--- config.mk ---
export PLATFORM = asap7
export DESIGN_NAME = seg_display_arbiter
export DESIGN_NICKNAME = d
export VERILOG_FILES = /design/src/rtl/seg_display_arbiter_pkg.sv /design/src/rtl/seg_display_arbiter_picker.sv /design/src/rtl/seg_display_arbiter.sv
export SDC_FILE = /design/constraint.sdc
export NUM_CORES = 1
export LEC_CHECK = 0
export BUFFER_PORTS_ARGS = -buffer_cell BUFx3_ASAP7_75t_R
export CORE_ASPECT_RATIO = 1.1
export CORE_UTILIZATION = 57
export CORNER = WC
export DETAILED_ROUTE_END_ITERATION = 7
export GPL_TIMING_DRIVEN = 0
export PLACE_DENSITY_LB_ADDON = 0.15
export SYNTH_ARGS = -nofsm -noshare
export SYNTH_HDL_FRONTEND = slang
export SYNTH_SLANG_ARGS = --single-unit
--- constraint.sdc ---
# times in ps, capacitances in fF
create_clock -name clock -period 740 [get_ports clock]
set_clock_uncertainty 15 [all_clocks]
set_input_delay 0 -clock clock [delete_from_list [all_inputs] [get_ports clock]]
set_output_delay 0 -clock clock [all_outputs]
set_load 2 [all_outputs]
--- src/rtl/seg_display_arbiter_pkg.sv ---
// Shared types and widths for the seven-segment display arbiter.
package seg_arb_pkg;

    localparam int NUM_DIGITS = 8;
    localparam int DIGIT_W    = 4;
    localparam int WORD_W     = NUM_DIGITS * DIGIT_W;

    // IDLE: display blanked, nobody owns it. SHOW: one requester owns the display.
    typedef enum logic {
        IDLE = 1'b0,
        SHOW = 1'b1
    } seg_arb_state_e;

endpackage

--- src/rtl/seg_display_arbiter_picker.sv ---
// Round-robin priority search: first set request at or above start_i, wrapping.
module rr_priority_picker #(
    parameter int N_REQ = 4,
    parameter int IDX_W = $clog2(N_REQ)
) (
    input  logic [N_REQ-1:0] req_i,
    input  logic [IDX_W-1:0] start_i,
    output logic [N_REQ-1:0] onehot_o,
    output logic [IDX_W-1:0] idx_o,
    output logic             found_o
);

    localparam int unsigned N_U = N_REQ;

    int unsigned start_u;

    // Walk offsets 0..N-1 from the start index; constant-indexed compare keeps selects static.
    always_comb begin
        start_u  = 32'(start_i);
        found_o  = 1'b0;
        idx_o    = '0;
        onehot_o = '0;
        for (int unsigned i = 0; i < N_U; i++) begin
            for (int unsigned k = 0; k < N_U; k++) begin
                if (!found_o && req_i[k] && (((start_u + i) % N_U) == k)) begin
                    found_o = 1'b1;
                    idx_o   = IDX_W'(k);
                end
            end
        end
        for (int unsigned k = 0; k < N_U; k++) begin
            onehot_o[k] = found_o && (idx_o == IDX_W'(k));
        end
    end

endmodule

--- src/rtl/seg_display_arbiter.sv ---
// Round-robin time-sharing of the 8-digit seven-segment display among N_REQ requesters.
module seg_display_arbiter
    import seg_arb_pkg::*;
#(
    parameter int N_REQ       = 4,
    parameter int HOLD_CYCLES = 50_000_000
) (
    input  logic                         clock,
    input  logic                         reset,
    input  logic [N_REQ-1:0]             req,
    input  logic [N_REQ*WORD_W-1:0]      hex_data,
    input  logic [N_REQ*NUM_DIGITS-1:0]  digit_en,
    output logic [N_REQ-1:0]             grant,
    output logic [WORD_W-1:0]            disp_hex,
    output logic [NUM_DIGITS-1:0]        turn_on,
    output logic                         active,
    output logic                         slot_end
);

    localparam int IDX_W = $clog2(N_REQ);
    localparam int CNT_W = $clog2(HOLD_CYCLES);
    localparam int unsigned N_U = N_REQ;
    localparam logic [CNT_W-1:0] CNT_RELOAD = CNT_W'(HOLD_CYCLES - 1);

    seg_arb_state_e          state_q, state_d;
    logic [N_REQ-1:0]        grant_q, grant_d;
    logic [IDX_W-1:0]        gnt_idx_q, gnt_idx_d;
    logic [IDX_W-1:0]        rr_ptr_q, rr_ptr_d;
    logic [CNT_W-1:0]        cnt_q, cnt_d;
    logic [WORD_W-1:0]       disp_q, disp_d;
    logic [NUM_DIGITS-1:0]   ton_q, ton_d;
    logic                    active_q, active_d;
    logic                    slot_end_q, slot_end_d;

    logic [IDX_W-1:0]        gnt_nxt;
    logic [IDX_W-1:0]        pick_start;
    logic [N_REQ-1:0]        pick_onehot;
    logic [IDX_W-1:0]        pick_idx;
    logic                    pick_found;
    logic                    switch_evt;

    logic [WORD_W-1:0]       pick_word, own_word;
    logic [NUM_DIGITS-1:0]   pick_mask, own_mask;

    // Index just above the current owner; the search from here reaches the owner last.
    always_comb begin
        gnt_nxt = (gnt_idx_q == IDX_W'(N_REQ - 1)) ? '0 : gnt_idx_q + IDX_W'(1);
    end

    // IDLE searches from the round-robin pointer, SHOW from just past the owner.
    always_comb begin
        pick_start = (state_q == IDLE) ? rr_ptr_q : gnt_nxt;
    end

    rr_priority_picker #(
        .N_REQ (N_REQ),
        .IDX_W (IDX_W)
    ) u_picker (
        .req_i    (req),
        .start_i  (pick_start),
        .onehot_o (pick_onehot),
        .idx_o    (pick_idx),
        .found_o  (pick_found)
    );

    // Word/mask muxes for the search winner and for the current owner.
    always_comb begin
        pick_word = '0;
        pick_mask = '0;
        own_word  = '0;
        own_mask  = '0;
        for (int unsigned k = 0; k < N_U; k++) begin
            if (pick_idx == IDX_W'(k)) begin
                pick_word = hex_data[k*WORD_W +: WORD_W];
                pick_mask = digit_en[k*NUM_DIGITS +: NUM_DIGITS];
            end
            if (gnt_idx_q == IDX_W'(k)) begin
                own_word = hex_data[k*WORD_W +: WORD_W];
                own_mask = digit_en[k*NUM_DIGITS +: NUM_DIGITS];
            end
        end
    end

    // Slot ends on dwell expiry or owner release; both together are one event.
    always_comb begin
        switch_evt = (state_q == SHOW) && ((cnt_q == '0) || ((req & grant_q) == '0));
    end

    // Next-state: grant, dwell counter and display register updates.
    always_comb begin
        state_d    = state_q;
        grant_d    = grant_q;
        gnt_idx_d  = gnt_idx_q;
        rr_ptr_d   = rr_ptr_q;
        cnt_d      = cnt_q;
        disp_d     = disp_q;
        ton_d      = ton_q;
        active_d   = active_q;
        slot_end_d = 1'b0;
        case (state_q)
            IDLE: begin
                if (pick_found) begin
                    state_d   = SHOW;
                    grant_d   = pick_onehot;
                    gnt_idx_d = pick_idx;
                    cnt_d     = CNT_RELOAD;
                    disp_d    = pick_word;
                    ton_d     = pick_mask;
                    active_d  = 1'b1;
                end
            end
            SHOW: begin
                if (switch_evt) begin
                    slot_end_d = 1'b1;
                    rr_ptr_d   = gnt_nxt;
                    if (pick_found) begin
                        grant_d   = pick_onehot;
                        gnt_idx_d = pick_idx;
                        cnt_d     = CNT_RELOAD;
                        disp_d    = pick_word;
                        ton_d     = pick_mask;
                        active_d  = 1'b1;
                    end else begin
                        state_d   = IDLE;
                        grant_d   = '0;
                        gnt_idx_d = '0;
                        cnt_d     = '0;
                        disp_d    = '0;
                        ton_d     = '0;
                        active_d  = 1'b0;
                    end
                end else begin
                    cnt_d  = cnt_q - CNT_W'(1);
                    disp_d = own_word;
                    ton_d  = own_mask;
                end
            end
            default: begin
                state_d = IDLE;
            end
        endcase
    end

    // State and output registers with asynchronous clear.
    always_ff @(posedge clock or posedge reset) begin
        if (reset) begin
            state_q    <= IDLE;
            grant_q    <= '0;
            gnt_idx_q  <= '0;
            rr_ptr_q   <= '0;
            cnt_q      <= '0;
            disp_q     <= '0;
            ton_q      <= '0;
            active_q   <= 1'b0;
            slot_end_q <= 1'b0;
        end else begin
            state_q    <= state_d;
            grant_q    <= grant_d;
            gnt_idx_q  <= gnt_idx_d;
            rr_ptr_q   <= rr_ptr_d;
            cnt_q      <= cnt_d;
            disp_q     <= disp_d;
            ton_q      <= ton_d;
            active_q   <= active_d;
            slot_end_q <= slot_end_d;
        end
    end

    assign grant    = grant_q;
    assign disp_hex = disp_q;
    assign turn_on  = ton_q;
    assign active   = active_q;
    assign slot_end = slot_end_q;

endmodule

# After elaboration in Yosys (flattened, before gate mapping)

Cells that the tools add are included.

$add $sub $neg: 5
Equal/unequal tests: 20
Mux-type cells: 77
Bitwise operators: 2
Reductions and logical operators: 62

Operators by type and width:

| operator                                                              | count |
|---|---|
| 32-bit 2-to-1 mux                                                     | 11 |
| 32-bit logical NOT                                                    | 4 |
| 8-bit 2-to-1 mux                                                      | 11 |
| 26-bit 2-to-1 mux                                                     | 3 |
| 32-bit one-hot mux with 2 select lines                                | 1 |
| 26-bit one-hot mux with 2 select lines                                | 1 |
| 2-bit 2-to-1 mux                                                      | 19 |
| 1-bit logical AND                                                     | 36 |
| 26-bit logical NOT                                                    | 1 |
| 26-bit by 1-bit subtractor with 26-bit output (second input constant) | 1 |
| 2-bit == test (second input constant)                                 | 12 |
| 1-bit 2-to-1 mux                                                      | 23 |
| 8-bit one-hot mux with 2 select lines                                 | 1 |
| 1-bit logical NOT                                                     | 15 |
| 2-bit by 1-bit == test with 1-bit output (second input constant)      | 6 |
| 4-bit 2-to-1 mux                                                      | 3 |
| 4-bit one-hot mux with 2 select lines                                 | 1 |
| 2-bit by 1-bit adder with 2-bit output (second input constant)        | 2 |
| 2-bit adder (second input constant)                                   | 2 |
| 4-bit AND                                                             | 1 |
| 2-bit logical NOT                                                     | 2 |
| 4-bit logical NOT                                                     | 1 |
| 1-bit one-hot mux with 2 select lines                                 | 2 |
| 2-bit one-hot mux with 2 select lines                                 | 1 |
| 5 further kinds                                                       | 6 |

Register bits: 77

# Longest topological paths before layout

Gate-level depths: netlist of the first run.

Word-level depth: 74
Depth in mapped cells: 11
Mapped depth without buffers: 8

# By module

A second synthesis of the first run with hierarchy kept.

Cells, all modules: 953
Area total of the unflattened synthesis: 106.944 sq um

Modules (own cells, without submodules):

| module              | times used | cells an instance | area each (sq um) |
|---|---|---|---|
| seg_display_arbiter | 1          | 918               | 103.503 |
| rr_priority_picker  | 1          | 35                | 3.441 |

# Least setup slack after synthesis of the first run

No wires, ideal clock.

Kind: reg-to-reg
Start: reg cnt_q[0]
End: reg disp_q[26], in the netlist disp_hex[26]
Setup time: 34.7 ps
Arrival time: 522.0 ps
Required time: 690.3 ps
Setup slack: 168.3 ps
Stages on the path, launching flop included: 11
Path buffers: 4
Clock period less this slack: 571.7 ps
Cells stage by stage: DFFASRHQNx1 -> AND4x1 -> BUFx2 -> NAND3x1 -> OR5x1 -> BUFx2 -> AO21x1 -> BUFx2 -> BUFx2 -> OAI22x1 -> AO21x1

Word-level cells in the longest chain between the ends: 5

RTL lines:

| element                                | line                       | RTL |
|---|---|---|
| from (decl)                            | seg_display_arbiter.sv:29  | `logic [CNT_W-1:0] cnt_q, cnt_d;` |
| from (signal assigned)                 | seg_display_arbiter.sv:161 | `cnt_q <= cnt_d;` |
| 26-bit logical NOT                     | seg_display_arbiter.sv:86  | `switch_evt = (state_q == SHOW) && ((cnt_q == '0) \|\| ((req & grant_q) == '0));` |
| 1-bit logical OR                       | seg_display_arbiter.sv:86  |  |
| 1-bit logical AND                      | seg_display_arbiter.sv:86  |  |
| 32-bit 2-to-1 mux                      | seg_display_arbiter.sv:113 | `if (switch_evt) begin` |
| 32-bit one-hot mux with 2 select lines | seg_display_arbiter.sv:100 | `case (state_q)` |
| to (signal assigned)                   | seg_display_arbiter.sv:162 | `disp_q <= disp_d;` |
| to (decl)                              | seg_display_arbiter.sv:30  | `logic [WORD_W-1:0] disp_q, disp_d;` |

Every way passes these cells.
A chain may end at the register's enable or synchronous reset.

# Final worst setup path of the first run

Start: reg gnt_idx_q[0]
End: reg disp_q[29], in the netlist disp_hex[29]

Word-level cells in the longest chain between the ends: 74
Elaborated cells between the ends (all ways): 120
Classes of those cells: add/sub: 4; eq/ne: 19; mux: 45; reduce/logical: 52

RTL lines:

| element                                                                        | line                                                 | RTL |
|---|---|---|
| from (decl)                                                                    | seg_display_arbiter.sv:27                            | `logic [IDX_W-1:0] gnt_idx_q, gnt_idx_d;` |
| from (signal assigned)                                                         | seg_display_arbiter.sv:159                           | `gnt_idx_q <= gnt_idx_d;` |
| 2-bit by 1-bit adder with 2-bit output / 2-bit == test (equally long branches) | seg_display_arbiter.sv:47, seg_display_arbiter.sv:77 |  |
| 2-bit 2-to-1 mux                                                               | seg_display_arbiter.sv:47                            | `gnt_nxt = (gnt_idx_q == IDX_W'(N_REQ - 1)) ? '0 : gnt_idx_q + IDX_W'(1);` |
| 2-bit 2-to-1 mux                                                               | seg_display_arbiter.sv:52                            | `pick_start = (state_q == IDLE) ? rr_ptr_q : gnt_nxt;` |
| 32-bit logical NOT                                                             | seg_display_arbiter_picker.sv:25                     | `if (!found_o && req_i[k] && (((start_u + i) % N_U) == k)) begin` |
| 1-bit logical AND                                                              | seg_display_arbiter_picker.sv:25                     |  |
| 1-bit 2-to-1 mux                                                               | seg_display_arbiter_picker.sv:25                     |  |
| 1-bit logical NOT                                                              | seg_display_arbiter_picker.sv:25                     |  |
| 1-bit logical AND (2 in a row)                                                 | seg_display_arbiter_picker.sv:25                     |  |
| (+53 left out)                                                                 | -                                                    |  |
| 1-bit logical NOT                                                              | seg_display_arbiter_picker.sv:25                     |  |
| 1-bit logical AND (2 in a row)                                                 | seg_display_arbiter_picker.sv:25                     |  |
| 2-bit 2-to-1 mux                                                               | seg_display_arbiter_picker.sv:25                     |  |
| 2-bit logical NOT                                                              | seg_display_arbiter.sv:73                            | `if (pick_idx == IDX_W'(k)) begin` |
| 32-bit 2-to-1 mux (4 in a row)                                                 | seg_display_arbiter.sv:73                            |  |
| 32-bit 2-to-1 mux                                                              | seg_display_arbiter.sv:116                           | `if (pick_found) begin` |
| 32-bit 2-to-1 mux                                                              | seg_display_arbiter.sv:113                           |  |
| 32-bit one-hot mux with 2 select lines                                         | seg_display_arbiter.sv:100                           |  |

Several ways; a longest one is shown, not always the timed one. The select of a mux whose other input is x is not followed.

==> results list, run 1 <==
- Transition time at the pin with the least slew margin: between 100 and 150 ps
* Leak Pwr: roughly 1700 nW
- Data on the critical path arrives at its endpoint at 739 ps.
- Total negative slack: 0 ps
* Area share of the leading cell type in the synthesized netlist: approximately a quarter
* Starting DRT DRC Count: 427
- Yosys Warn Count: 1
* Cells after Synth: ~1100
- Buffer levels on the longest clock path: 2
* Clock Sink Count: 77
- Critical path endpoint category: flip-flop
* Maximum achievable frequency: 1.46 GHz
- Run status: finished clean
* Total detailed-routing wirelength: 3840 µm
* Total DRC errors in the routed layout: 0
- Overflow left after global routing: 0
* Count leader, synth: INVx1_ASAP7_75t_R
- Power spread over the standard cell area amounts to 6890 nW/µm².
- After floorplanning, the core was divided into 56 placement rows.
* Share of the clock period used by the worst path after layout: 92.4%
- Traced cell by cell, the critical path runs through BUFx6f > XOR2x2 > OR2x2 > AOI221x1 > NAND2x1 > BUFx2 > AO221x1 > BUFx2 > AO21x1 > BUFx2 > AO21x1 > BUFx2.
* Count of placed standard cells in the final layout, fillers left out: 1641
- Buffers inserted during clock tree synthesis total 9.
- VDD sags by at most 2810 µV.
* Core area: 210 µm²
- Counting flops with an async set or reset pin after synthesis yields a share of 100%.
* Avg Vias per Cell: approximately 7.7
- STA classifies the critical path startpoint as a flip-flop.
* Overall fraction of global-route tracks in use: 16.7%
* CTS tree: done
* Final critical-path required period: 684 ps
* WP data required: 796 ps
* Pins over their slew limit: 0
- Of all nets on the critical path, the largest fanout is 10.
- Register clock-pin slew on the reported worst setup and hold paths: 44 ps
* Number of iterations in the first detailed-routing pass: 4
- HPWL Detailed: 2820 µm
* Die area: about 280 µm²
- By startpoint and endpoint, the worst setup path is classified as reg2reg.
- Clock root buffer: BUFx4_ASAP7_75t_R
- The via count of the first global-routing pass is 11900.
- Synth Area per Inst: 0.112 µm²
- Synth cell count leaders: INVx1_ASAP7_75t_R (176), AO21x1_ASAP7_75t_R (133), BUFx2_ASAP7_75t_R (94), AND3x1_ASAP7_75t_R (93), OA211x2_ASAP7_75t_R (87)
- Fraction of layout cells with a size suffix above 1: 45.3%
- The count of nets left with antenna violations once routing finished came out at 0.
* Clock insertion delay at the later pin of the skew report: 99 ps
- Post CTS Setup Buffer Count: 0
- Number of antenna cells inserted: 0
- Yosys attributes the largest share of cell area to DFFASRHQNx1_ASAP7_75t_R (24%), AO21x1_ASAP7_75t_R (9.6%), OA211x2_ASAP7_75t_R (8.3%).
- After detailed routing, the average wire length per cell comes to 2.34 µm.
- Setup violations remaining at the end of the flow were counted as 0.
* Seq cells post-synth: 77
- Relative area change from synthesis to final layout: 31.0%
* Top delay family on crit path: buffers and inverters
* Routed vias: 12700
- The tool flagged a number of max-cap violations equal to 0.
* Min-Delay Path Class: in2reg
- For this run, the post-layout net count is ~1700.
- Synthesis instantiated 38 different standard cells from the library.
* First-pass GRT wire length: just under 6000 µm
- The cell area that synthesis handed to floorplanning was 122 µm².
* Top_reg_cell synth: DFFASRHQNx1_ASAP7_75t_R
* Number of H-tree branching levels: 3
- The number of buffers and inverters on the critical path is 5.
- Cell type with the highest occurrence count on the critical path: BUFx2_ASAP7_75t_R
- The initial utilization of the core area, before any placement, comes to roughly three fifths.
* Maximum number of pins on one net before global-route repair: 36
* Slowest-stage cell, CP: DFFASRHQNx1_ASAP7_75t_R
- Die X: 15.9 µm
- In this run, placement finished with an instance count of 1489.
- The final-report hold violation count came to 0.
- Sequential cells were found to cover 24.0% of the synthesized design area.
- Headroom to the max-slew limit: 59.9%
* Area leader, netlist: DFFASRHQNx1_ASAP7_75t_R
- Input and output buffers added on the ports amount to 211.
- R2r setup slk: 56 ps
- The die is between 15 and 20 µm tall.
- In this run the count of I/O pins placed on the die edge is 212.
- Routability-driven placement congestion ratio: between 0.6 and 0.7
* Setup repair after global routing missed its margin: no
- The largest single stage delay on the critical path is 100 ps.
## sequential cells by signal, indices dropped and copies added, names as in the netlist, 2 cells and up
name and flops:
turn_on 8, grant 4, disp_hex 32, rr_ptr_q 2, gnt_idx_q 2, cnt_q 26
## path summary, 6_finish.rpt
kind                                            end                     start  cells past startpoint
setup / recovery           disp_hex[29]$_DFFE_PP0P_  gnt_idx_q[0]$_DFFE_PP0P_                     12
hold / removal              disp_hex[1]$_DFFE_PP0P_              hex_data[65]                      5
setup reg to reg           disp_hex[29]$_DFFE_PP0P_  gnt_idx_q[0]$_DFFE_PP0P_                     12
hold reg to reg               cnt_q[20]$_DFFE_PP0P_     cnt_q[20]$_DFFE_PP0P_                      1
max in group asynchronous    turn_on[7]$_DFFE_PP0P_                     reset                      7
min in group asynchronous   disp_hex[3]$_DFFE_PP0P_                     reset                      7
## stage by stage
step	cell area [µm²]	utilization, %	setup WS (ps)	hold slack (ps)	power [mW]
after floorplan	125	-	168	31.2	0.801
after global placement	147	69.9	118	60.6	0.953
after detailed placement	147	70.3	118	6.85	0.960
after CTS	159	75.9	68.5	0.0116	1.08
after global routing	159	76.0	42.0	0.490	1.13
final	159	76.0	56.3	1.32	1.10
## cell usage in the layout (no fill, tap or decap), types with 2 or more instances in the layout
| master | synthesis | routed |
|---|---|---|
| BUFx4_ASAP7_75t_R | 0 | 9 |
| OR3x1_ASAP7_75t_R | 49 | 49 |
| NOR3x1_ASAP7_75t_R | 2 | 2 |
| AND4x1_ASAP7_75t_R | 4 | 4 |
| NAND3x1_ASAP7_75t_R | 3 | 3 |
| BUFx2_ASAP7_75t_R | 94 | 230 |
| OAI21x1_ASAP7_75t_R | 6 | 6 |
| OR2x2_ASAP7_75t_R | 11 | 11 |
| AND3x1_ASAP7_75t_R | 93 | 93 |
| AO21x1_ASAP7_75t_R | 133 | 133 |
| AND5x1_ASAP7_75t_R | 4 | 4 |
| AND2x2_ASAP7_75t_R | 64 | 64 |
| DFFASRHQNx1_ASAP7_75t_R | 77 | 77 |
| OAI22x1_ASAP7_75t_R | 31 | 31 |
| NOR2x1_ASAP7_75t_R | 15 | 15 |
| AOI21x1_ASAP7_75t_R | 8 | 8 |
| BUFx6f_ASAP7_75t_R | 4 | 4 |
| AO32x1_ASAP7_75t_R | 38 | 38 |
| XNOR2x2_ASAP7_75t_R | 3 | 3 |
| OA211x2_ASAP7_75t_R | 87 | 87 |
| OR4x1_ASAP7_75t_R | 3 | 3 |
| TIEHIx1_ASAP7_75t_R | 1 | 77 |
| AO22x1_ASAP7_75t_R | 8 | 8 |
| CKINVDCx5p33_ASAP7_75t_R | 0 | 2 |
| INVx1_ASAP7_75t_R | 176 | 175 |
| OA31x2_ASAP7_75t_R | 10 | 10 |
| AO211x2_ASAP7_75t_R | 2 | 2 |
| NAND2x1_ASAP7_75t_R | 52 | 52 |
| INVx4_ASAP7_75t_R | 0 | 3 |
| BUFx3_ASAP7_75t_R | 11 | 222 |
| AO221x1_ASAP7_75t_R | 56 | 56 |
| OA21x2_ASAP7_75t_R | 34 | 34 |
| BUFx16f_ASAP7_75t_R | 0 | 2 |
## kinds of logic (layout without fill, tap and decap cells)
kind of cell           count (synthesis)  in the layout  synth area share, %
AO/OA/AOI/OAI                        416            416                 39.7
XOR/XNOR                               4              4                0.527
buffers and inverters                286            651                 13.3
flip-flops                            77             77                 24.0
other                                  1             77               0.0359
AND/OR/NAND/NOR                      304            304                 22.5
## where the power goes
part,internal [mW],total [mW],switching [mW]
clock,0.0219,0.0628,0.0408
sequential,0.159,0.188,0.0283
combinational,0.441,0.847,0.405
total,0.622,1.10,0.474
## metal layers
layer	GRT usage [%]	routed length, µm
M2	36.3	1080
M5	5.89	183
M4	5.12	700
M3	34.2	1870
M7	0	0
M6	0	2
## final cells by class
type | count | area [µm²]
Buffer | 110 | 8.51
Clock buffer | 9 | 0.919
Clock inverter | 7 | 1.11
Fill cell | 1154 | 50.4
Inverter | 176 | 7.74
Multi-Input combinational cell | 724 | 76.3
Sequential cell | 77 | 29.2
Tap cell | 112 | 3.27
Tie cell | 77 | 3.37
Timing Repair Buffer | 349 | 29.0
## tightest hold or removal path: cells and delay by family
kind,cells,cell delay [ps]
and+or+nand+nor,1,20
buffers and inverters,2,41
AOI/OAI and AO/OA,2,49
## repair_timing
item	CTS	global route
gates resized for setup	0	0
setup endpoints to repair	0	0
hold endpoints to repair	117	2
hold buffers	134	2
Power figures use the tool's default switching activity.
==> inputs of run 2 (changes only) <==
CORE_UTILIZATION = 56   (was 57)
SYNTH_HIERARCHICAL = 1   (was default)
SYNTH_MINIMUM_KEEP_SIZE = 0   (was default)
==> results list, run 2 <==
- The flow ran to the end, but the final reports show violations.
* Failing checks: hold timing
- The net count of the finished layout is 1582 (-6.4%).
- Num CTS Buffers: 9 (unchanged)
- The power density over the cells was 6580 nW/µm² (-4.5%).
- The final worst hold slack was -0.0560 ps (-1.38 ps).
- Pins over their slew limit: 0 (unchanged)
- Finished Core Util: 78.0% (+2.0 points)
* WP data required: 795 ps (about the same)
* Path depth of the worst reg2reg path: 14 (+2)
- Library cells used by synthesis: 38 (unchanged)
* Hold Violations, Final: 1 (+1)
- Maximum number of pins on one net before global-route repair: 30 (-17%)
- The M3 layer wire length in the routed design was 1570 µm (-16%).
- Die Height: 16.5 µm (-4.8%)
- Number of buffer cells added on primary ports: 211 (unchanged)
- Leak Pwr: 1570 nW (-7.1%)
- CTS tree: done
* Maximum Capacitance Violations: 0 (unchanged)
- The library cells used most frequently in the layout, excluding fill and tap cells, are BUFx2_ASAP7_75t_R (240), BUFx3_ASAP7_75t_R (216), INVx1_ASAP7_75t_R (197), OA211x2_ASAP7_75t_R (125), AO21x1_ASAP7_75t_R (94).
- Yosys Warn Count: 33 (+32)
- Synth Cell Area: 107 µm² (-12%)
- Transition time at the pin with the least slew margin: 155 ps (+27.1 ps)
- Routability-driven placement congestion ratio: 0.583 (-4.3%)
* Avg Vias per Cell: 7.20 (-7.0%)
* Clock Sink Count: 77 (unchanged)
- The worst hold path begins at hex_data[40].
- Overall fraction of global-route tracks in use: 15.4% (-1.3 points)
- Length of routed wiring on M2: 1030 µm (-5.1%)
* Via count of the first global-routing pass: 10100 (-15%)
* Effective utilization at floorplan: 57.0% (-1.1 points)
- In this run the critical register-to-register path is launched from gnt_idx_q[0]$_DFFE_PP0P_.
- The final worst-path cycle share came to 98.0% (+5.6 points).
- Setup repair after global routing left no endpoint under its margin.
- The die outline area was 250 µm² (-9.3%).
- Critical path endpoint category: flip-flop
* R2r setup slk: 15 ps (-42 ps)
- The first-pass GRT wire length is 4900 µm (-17%).
* Io pins: 212 (unchanged)
* Category of the worst setup path launch point: flip-flop
* Die X: 15.2 µm (-4.7%)
- The biggest area contributor in the post-synthesis netlist is DFFASRHQNx1_ASAP7_75t_R.
- In this run the worst hold path is classified as in2reg.
* Capture point of the worst reg-to-reg path: disp_hex[7]$_DFFE_PP0P_
- The library cell used most frequently in the layout, excluding fill and tap cells, is BUFx2_ASAP7_75t_R.
* Largest register FFs: 32 (unchanged)
- Clock root buffer: BUFx4_ASAP7_75t_R
- Number of antenna cells inserted: 0 (unchanged)
- The count of endpoints failing setup in the final report came to 0 (unchanged).
- Cells after Synth: 953 (-12%)
- The clock slew at the register clock pins of the worst setup and hold paths came to 41 ps (-3 ps).
- The H-tree depth came to 3 (unchanged).
* Number of iterations in the first detailed-routing pass: 4 (unchanged)
- Total detailed-routing wirelength: 3230 µm (-16%)
- Ranking of synthesized cells by area: DFFASRHQNx1_ASAP7_75t_R (27%), OA211x2_ASAP7_75t_R (14%), INVx1_ASAP7_75t_R (8.1%)
* Synth Area per Inst: 0.112 µm² (+0.31%)
- The total core area is 188 µm² (-11%).
* Area of the multi-input gates: 61.8 µm² (-19%)
* Synth cell count leaders: INVx1_ASAP7_75t_R (198), OA211x2_ASAP7_75t_R (125), AO21x1_ASAP7_75t_R (95), AND2x2_ASAP7_75t_R (92), NAND2x1_ASAP7_75t_R (86)
- The detailed-route via count came to 11000 (-13%).
* Maximum achievable frequency: 1.38 GHz (-5.8%)
* Buffer levels on the longest clock path: 2 (unchanged)
* Total of fill cells in the finished design: 992 (-14%)
- Headroom to the max-slew limit: 51.4% (-8.5 points)
- DRT antenna net count: 0 (unchanged)
- The worst hold path cell count is 6 (+1).
- The global-route congestion overflow total came to 0 (unchanged).
* Register area share after synthesis: 27.3% (+3.3 points)
* Sequential cell area: 29.2 µm² (unchanged)
- Worst setup path category: reg2reg
- Clock insertion delay at the later pin of the skew report: 99 ps (about the same)
- Among all cell types in the netlist, the one instantiated most often is INVx1_ASAP7_75t_R.
- Relative area change from synthesis to final layout: 37.0%
* HPWL Detailed: 2240 µm (-20%)
* Total DRC errors in the routed layout: 0 (unchanged)
* Highest routing layer actually used: M5
- The proportion of netlist area held by the largest area contributor came to 27.3% (+3.3 points).
- The initial DRC count was 386 (-9.6%).
- The total of flip-flops plus latches after synthesis was 77 (unchanged).
* Final critical-path required period: 725 ps (+41.8 ps)
* Hold worst-path end: disp_hex[8]$_DFFE_PP0P_
* Critical Path Fanout Max: 25 (+15)
- The number of placement rows was 53 (-5.4%).
- Top_reg_cell synth: DFFASRHQNx1_ASAP7_75t_R
* Share of flip-flops with an asynchronous set or reset after synthesis: 100% (unchanged)
- Post-DR wirelength/cell: 2.11 µm (-9.7%)
- The highest ir drop seen on vdd is 2310 µV (-18%).
- The share of post-route cells with drive strength above 1 came to 53.6% (+8.3 points).
- The detailed-routed wire length on M4 was 476 µm (-32%).
- The data arrival time at the worst-slack endpoint is 780 ps (+41 ps).
==> run 2: cell types whose count changed in the layout (fill, tap and decap cells not counted), sizes merged, moves of 12 or more <==
cell	delta
AND3	-77
OR3	-43
AO21	-38
OA211	+38
NAND2	+33
AO32	-31
AND2	+28
OAI22	-28
INV	+24
OA21	+14
NOR2	-12
==> run 2: kinds of logic (layout without fill, tap and decap cells) <==
family          Yosys count  after routing  synth area share, %
other cells               1             77               0.0409
compound gates          362            362                 38.5
buf+inv                 288            680                 14.9
simple gates            222            222                 18.9
flops                    77             77                 27.3
xor+xnor                  3              3                0.450
==> run 2: layer usage <==
layer  track usage, %  vias up
M2               33.2     5693
M3               31.8     1058
M5               5.40        0
M1                  -     4109
M4               4.45      138
M6                  0        0
M7                  0        -
==> run 2: cell type report <==
class / count / share of cell area (%)
tie: 77 / 2.30
clock buffer: 9 / 0.627
buffer: 85 / 4.71
clock inverter: 7 / 0.766
multi-input combinational: 587 / 42.2
tap: 106 / 2.11
timing repair buffer: 379 / 21.3
inverter: 200 / 6.04
sequential: 77 / 19.9
==> run 2: metrics by stage <==
step	instance area, µm²	setup TNS [ps]	instances	setup slack, ps	total power, mW
2_1_floorplan	110	0	1029	22.9	0.742
3_3_place_gp	132	-2710	1346	-72.3	0.875
3_5_place_dp	133	-2800	1348	-72.9	0.881
4_1_cts	145	0	1501	1.62	0.951
5_1_grt	146	0	1527	0.788	0.996
6_report	146	0	1527	14.5	0.963
==> run 2: worst max-delay path by stage <==
stage / from / endpoint / slack, ps / depth (start not counted)
2_1_floorplan: gnt_idx_q[0]$_DFFE_PP0P_ / disp_hex[28]$_DFFE_PP0P_ / 23 / 16
3_3_place_gp: gnt_idx_q[1]$_DFFE_PP0P_ / disp_hex[5]$_DFFE_PP0P_ / -72 / 15
3_5_place_dp: gnt_idx_q[1]$_DFFE_PP0P_ / disp_hex[5]$_DFFE_PP0P_ / -73 / 15
4_1_cts: gnt_idx_q[0]$_DFFE_PP0P_ / disp_hex[5]$_DFFE_PP0P_ / 2 / 14
5_1_grt: gnt_idx_q[0]$_DFFE_PP0P_ / disp_hex[10]$_DFFE_PP0P_ / 0.8 / 14
6_report: gnt_idx_q[0]$_DFFE_PP0P_ / disp_hex[7]$_DFFE_PP0P_ / 15 / 14
==> run 2: power breakdown <==
part | switching, mW | internal [mW]
Combinational | 0.336 | 0.385
Clock | 0.0404 | 0.0220
Sequential | 0.0200 | 0.157
==> run 2: repair_timing <==
item,4_1_cts,5_1_grt
setup buffers,1,1
endpoints found under the setup margin,42,40
hold buffers,139,25
hold endpoints to repair,120,25
gates resized for setup,1,2
==> run 2: worst max-delay path, stage by stage, from the launching register on <==
cell,delay [ps]
DFFASRHQNx1_ASAP7_75t_R,88
BUFx3_ASAP7_75t_R,68
XNOR2x2_ASAP7_75t_R,76
AOI21x1_ASAP7_75t_R,25
BUFx6f_ASAP7_75t_R,37
NAND2x1_ASAP7_75t_R,19
AND3x1_ASAP7_75t_R,28
OA22x2_ASAP7_75t_R,38
BUFx2_ASAP7_75t_R,39
BUFx2_ASAP7_75t_R,53
INVx1_ASAP7_75t_R,34
BUFx2_ASAP7_75t_R,59
AO21x1_ASAP7_75t_R,39
OA21x2_ASAP7_75t_R,33
AO221x1_ASAP7_75t_R,37
==> inputs of run 3 (changes only) <==
clock period = 820 ps   (was 740 ps; I/O delays follow)
==> results list, run 3 (synthesized netlist as in run 2, its figures left out) <==
- Cell type with the highest occurrence count on the critical path: BUFx2_ASAP7_75t_R
- The net count of the finished layout came to 1583 (+0.063%).
- Post-DR wirelength/cell: 2.12 µm (+0.18%)
* WP data required: 874 ps (+79 ps)
- Leaving out fill and tap cells, the most frequent cells in the layout are BUFx2_ASAP7_75t_R (243), BUFx3_ASAP7_75t_R (214), INVx1_ASAP7_75t_R (197), OA211x2_ASAP7_75t_R (125), AO21x1_ASAP7_75t_R (95).
* Total detailed-routing wirelength: 3240 µm (+0.25%)
* Worst vdd rail ir drop: 2080 µV (-9.9%)
* Length of routed wiring on M2: 1010 µm (-2.0%)
- The die outline height was 16.5 µm (unchanged).
- Setup repair after global routing left no endpoint under its margin.
- Routed wire length on M3: 1580 µm (+0.32%)
* Post-CTS resize count: 0 (-1)
* Category of the worst setup path launch point: flip-flop
* Delay contributed by the slowest stage of the critical path: 87 ps (about the same)
- The flip-flop count of the largest register, all copies and words added came to 32 (unchanged).
- The leakage dissipation was 1570 nW (about the same).
- Headroom to the max-slew limit: 50.8% (-0.67 points)
* Critical path endpoint category: flip-flop
* Final critical-path required period: 787 ps (+61.8 ps)
- Hold Violations, Final: 0 (-1)
* Min-Delay Path Class: in2reg
- The number of port buffers came to 211 (unchanged).
- The via count of the first global-routing pass is 10200 (+0.32%).
- Slowest-stage cell, CP: DFFASRHQNx1_ASAP7_75t_R
- Io pins: 212 (unchanged)
* Maximum Capacitance Violations: 0 (unchanged)
* Num CTS Buffers: 9 (unchanged)
- Fraction of layout cells with a size suffix above 1: 53.5% (about the same)
- Maximum achievable frequency: 1.27 GHz (-7.8%)
- The sum of negative setup slack was 0 ps (unchanged).
- The core occupancy in the finished layout was 78.0% (about the same).
* Critical Path Fanout Max: 19 (-24%)
- The detailed-route via count was 11100 (+1.1%).
- In this design, the largest share of critical-path delay is due to buffers and inverters.
- Starting DRT DRC Count: 424 (+9.8%)
- CTS tree: done
- Most common cell after layout, fill and taps aside: BUFx2_ASAP7_75t_R
- The number of placement rows is 53 (unchanged).
- The number of remaining DRC errors was 0 (unchanged).
- The clock latency on the worst-skew pair was 99 ps (about the same).
- Setup-violating endpoint count in the final report: 0 (unchanged)
- The data arrival time at the worst-slack endpoint is 841 ps (+61 ps).
* Maximum number of pins on one net before global-route repair: 30 (unchanged)
* CP Buf/Inv Count: 7 (+1)
- Effective utilization at floorplan: 57.0% (unchanged)
- The total core area is 188 µm² (unchanged).
* Worst setup path category: reg2reg
* Routability-driven placement congestion ratio: 0.583 (unchanged)
- The highest metal layer carrying signal wires in the routed design is M5.
- The x dimension of the die is 15.2 µm (unchanged).
- The flow ran to the end, and the final reports show no timing, DRC or antenna violations.
* Number of H-tree branching levels: 3 (unchanged)
- The number of detailed-route iterations in the first pass is 4 (unchanged).
- Pwr Density: 5940 nW/µm² (-9.7%)
- The transition time at the pin with the least slew margin came to 158 ps (+2.16 ps).
* Die area: 250 µm² (unchanged)
* Clock Sink Count: 77 (unchanged)
- Pins over their slew limit: 0 (unchanged)
- Cell-by-cell trace of the critical path: BUFx2 > BUFx2 > XNOR2x2 > AOI21x1 > BUFx6f > NAND2x1 > AND3x1 > OA22x2 > BUFx2 > BUFx2 > INVx1 > BUFx2 > AO21x1 > OA21x2 > AO221x1
- Overflow left after global routing: 0 (unchanged)
- The layout-stage area growth over the synthesis result came to 37.0% (about the same).
- The overall global routing resource usage is 15.4% (+0.065 points).
- Number of antenna cells inserted: 0 (unchanged)
* Share of the clock period used by the worst path after layout: 96.0% (-2.0 points)
- The remaining antenna violation count after routing came to 0 (unchanged).
* Total length of routed M4 wires: 491 µm (+3.2%)
* Avg Vias per Cell: 7.28 (+1.0%)
- The clock slew at the register clock pins of the worst setup and hold paths came to 40 ps (about the same).
* HPWL Detailed: 2240 µm (unchanged)
* Clock root buffer: BUFx4_ASAP7_75t_R
- The first-pass GRT wire length is 4920 µm (+0.37%).
* Buffer levels on the longest clock path: 2 (unchanged)
run 3: cell count changes in the layout (fill, tap and decap cells not counted), sizes merged:
cell | previous run | this run
BUF | 473 | 474
run 3: repair_timing:
action	in CTS	in global routing
hold buffers	139	25
endpoints found under the setup margin	2	40
hold endpoints to repair	120	25
setup buffers	1	0
run 3: layout make-up:
cell class / instances / area, µm²
Fill cell: 989 / 41.3
Multi-Input combinational cell: 587 / 61.8
Sequential cell: 77 / 29.2
Clock inverter: 7 / 1.12
Tap cell: 106 / 3.09
Timing Repair Buffer: 378 / 31.1
Inverter: 200 / 8.85
Buffer: 87 / 7.01
Tie cell: 77 / 3.37
Clock buffer: 9 / 0.919
run 3: layer usage:
layer  GRT usage [%]  vias to the layer above
M7                 0                        -
M1                 -                     4111
M4              4.60                      164
M5              5.40                        0
M2              33.2                     5713
M6                 0                        0
M3              32.0                     1129
run 3: worst register-to-register path, delay by kind of cell (launching register included):
kind	cells	stage delay, ps
flops	1	87
compound gates	5	175
simple gates	2	48
xor+xnor	1	80
buf+inv	7	355
run 3: metrics by stage:
step	area, µm²	worst slack (ps)	total power, mW	hold slack, ps	instances
floorplan	110	103	0.669	51.0	1029
global placement	132	7.65	0.790	69.9	1346
detailed placement	133	7.10	0.795	11.1	1348
CTS	145	13.8	0.860	0.0599	1504
global route	147	15.8	0.900	-0.190	1528
finish	147	32.7	0.870	0.704	1528
run 3: where the power goes:
group	internal [mW]	leakage [nW]	switching, mW
combinational	0.348	1360	0.305
sequential	0.142	189	0.0179
clock	0.0199	26.5	0.0360
run 3: final timing paths:
path	from	endpoint	slack, ps	cells past startpoint
min in group asynchronous	reset	disp_hex[0]$_DFFE_PP0P_	24	7
worst min-delay path	hex_data[40]	disp_hex[8]$_DFFE_PP0P_	0.7	6
worst max-delay path	gnt_idx_q[0]$_DFFE_PP0P_	disp_hex[7]$_DFFE_PP0P_	33	15
worst min register to register	active$_DFFE_PP0P_	active$_DFFE_PP0P_	71	1
max in group asynchronous	reset	disp_hex[22]$_DFFE_PP0P_	679	7
worst max register to register	gnt_idx_q[0]$_DFFE_PP0P_	disp_hex[7]$_DFFE_PP0P_	33	15
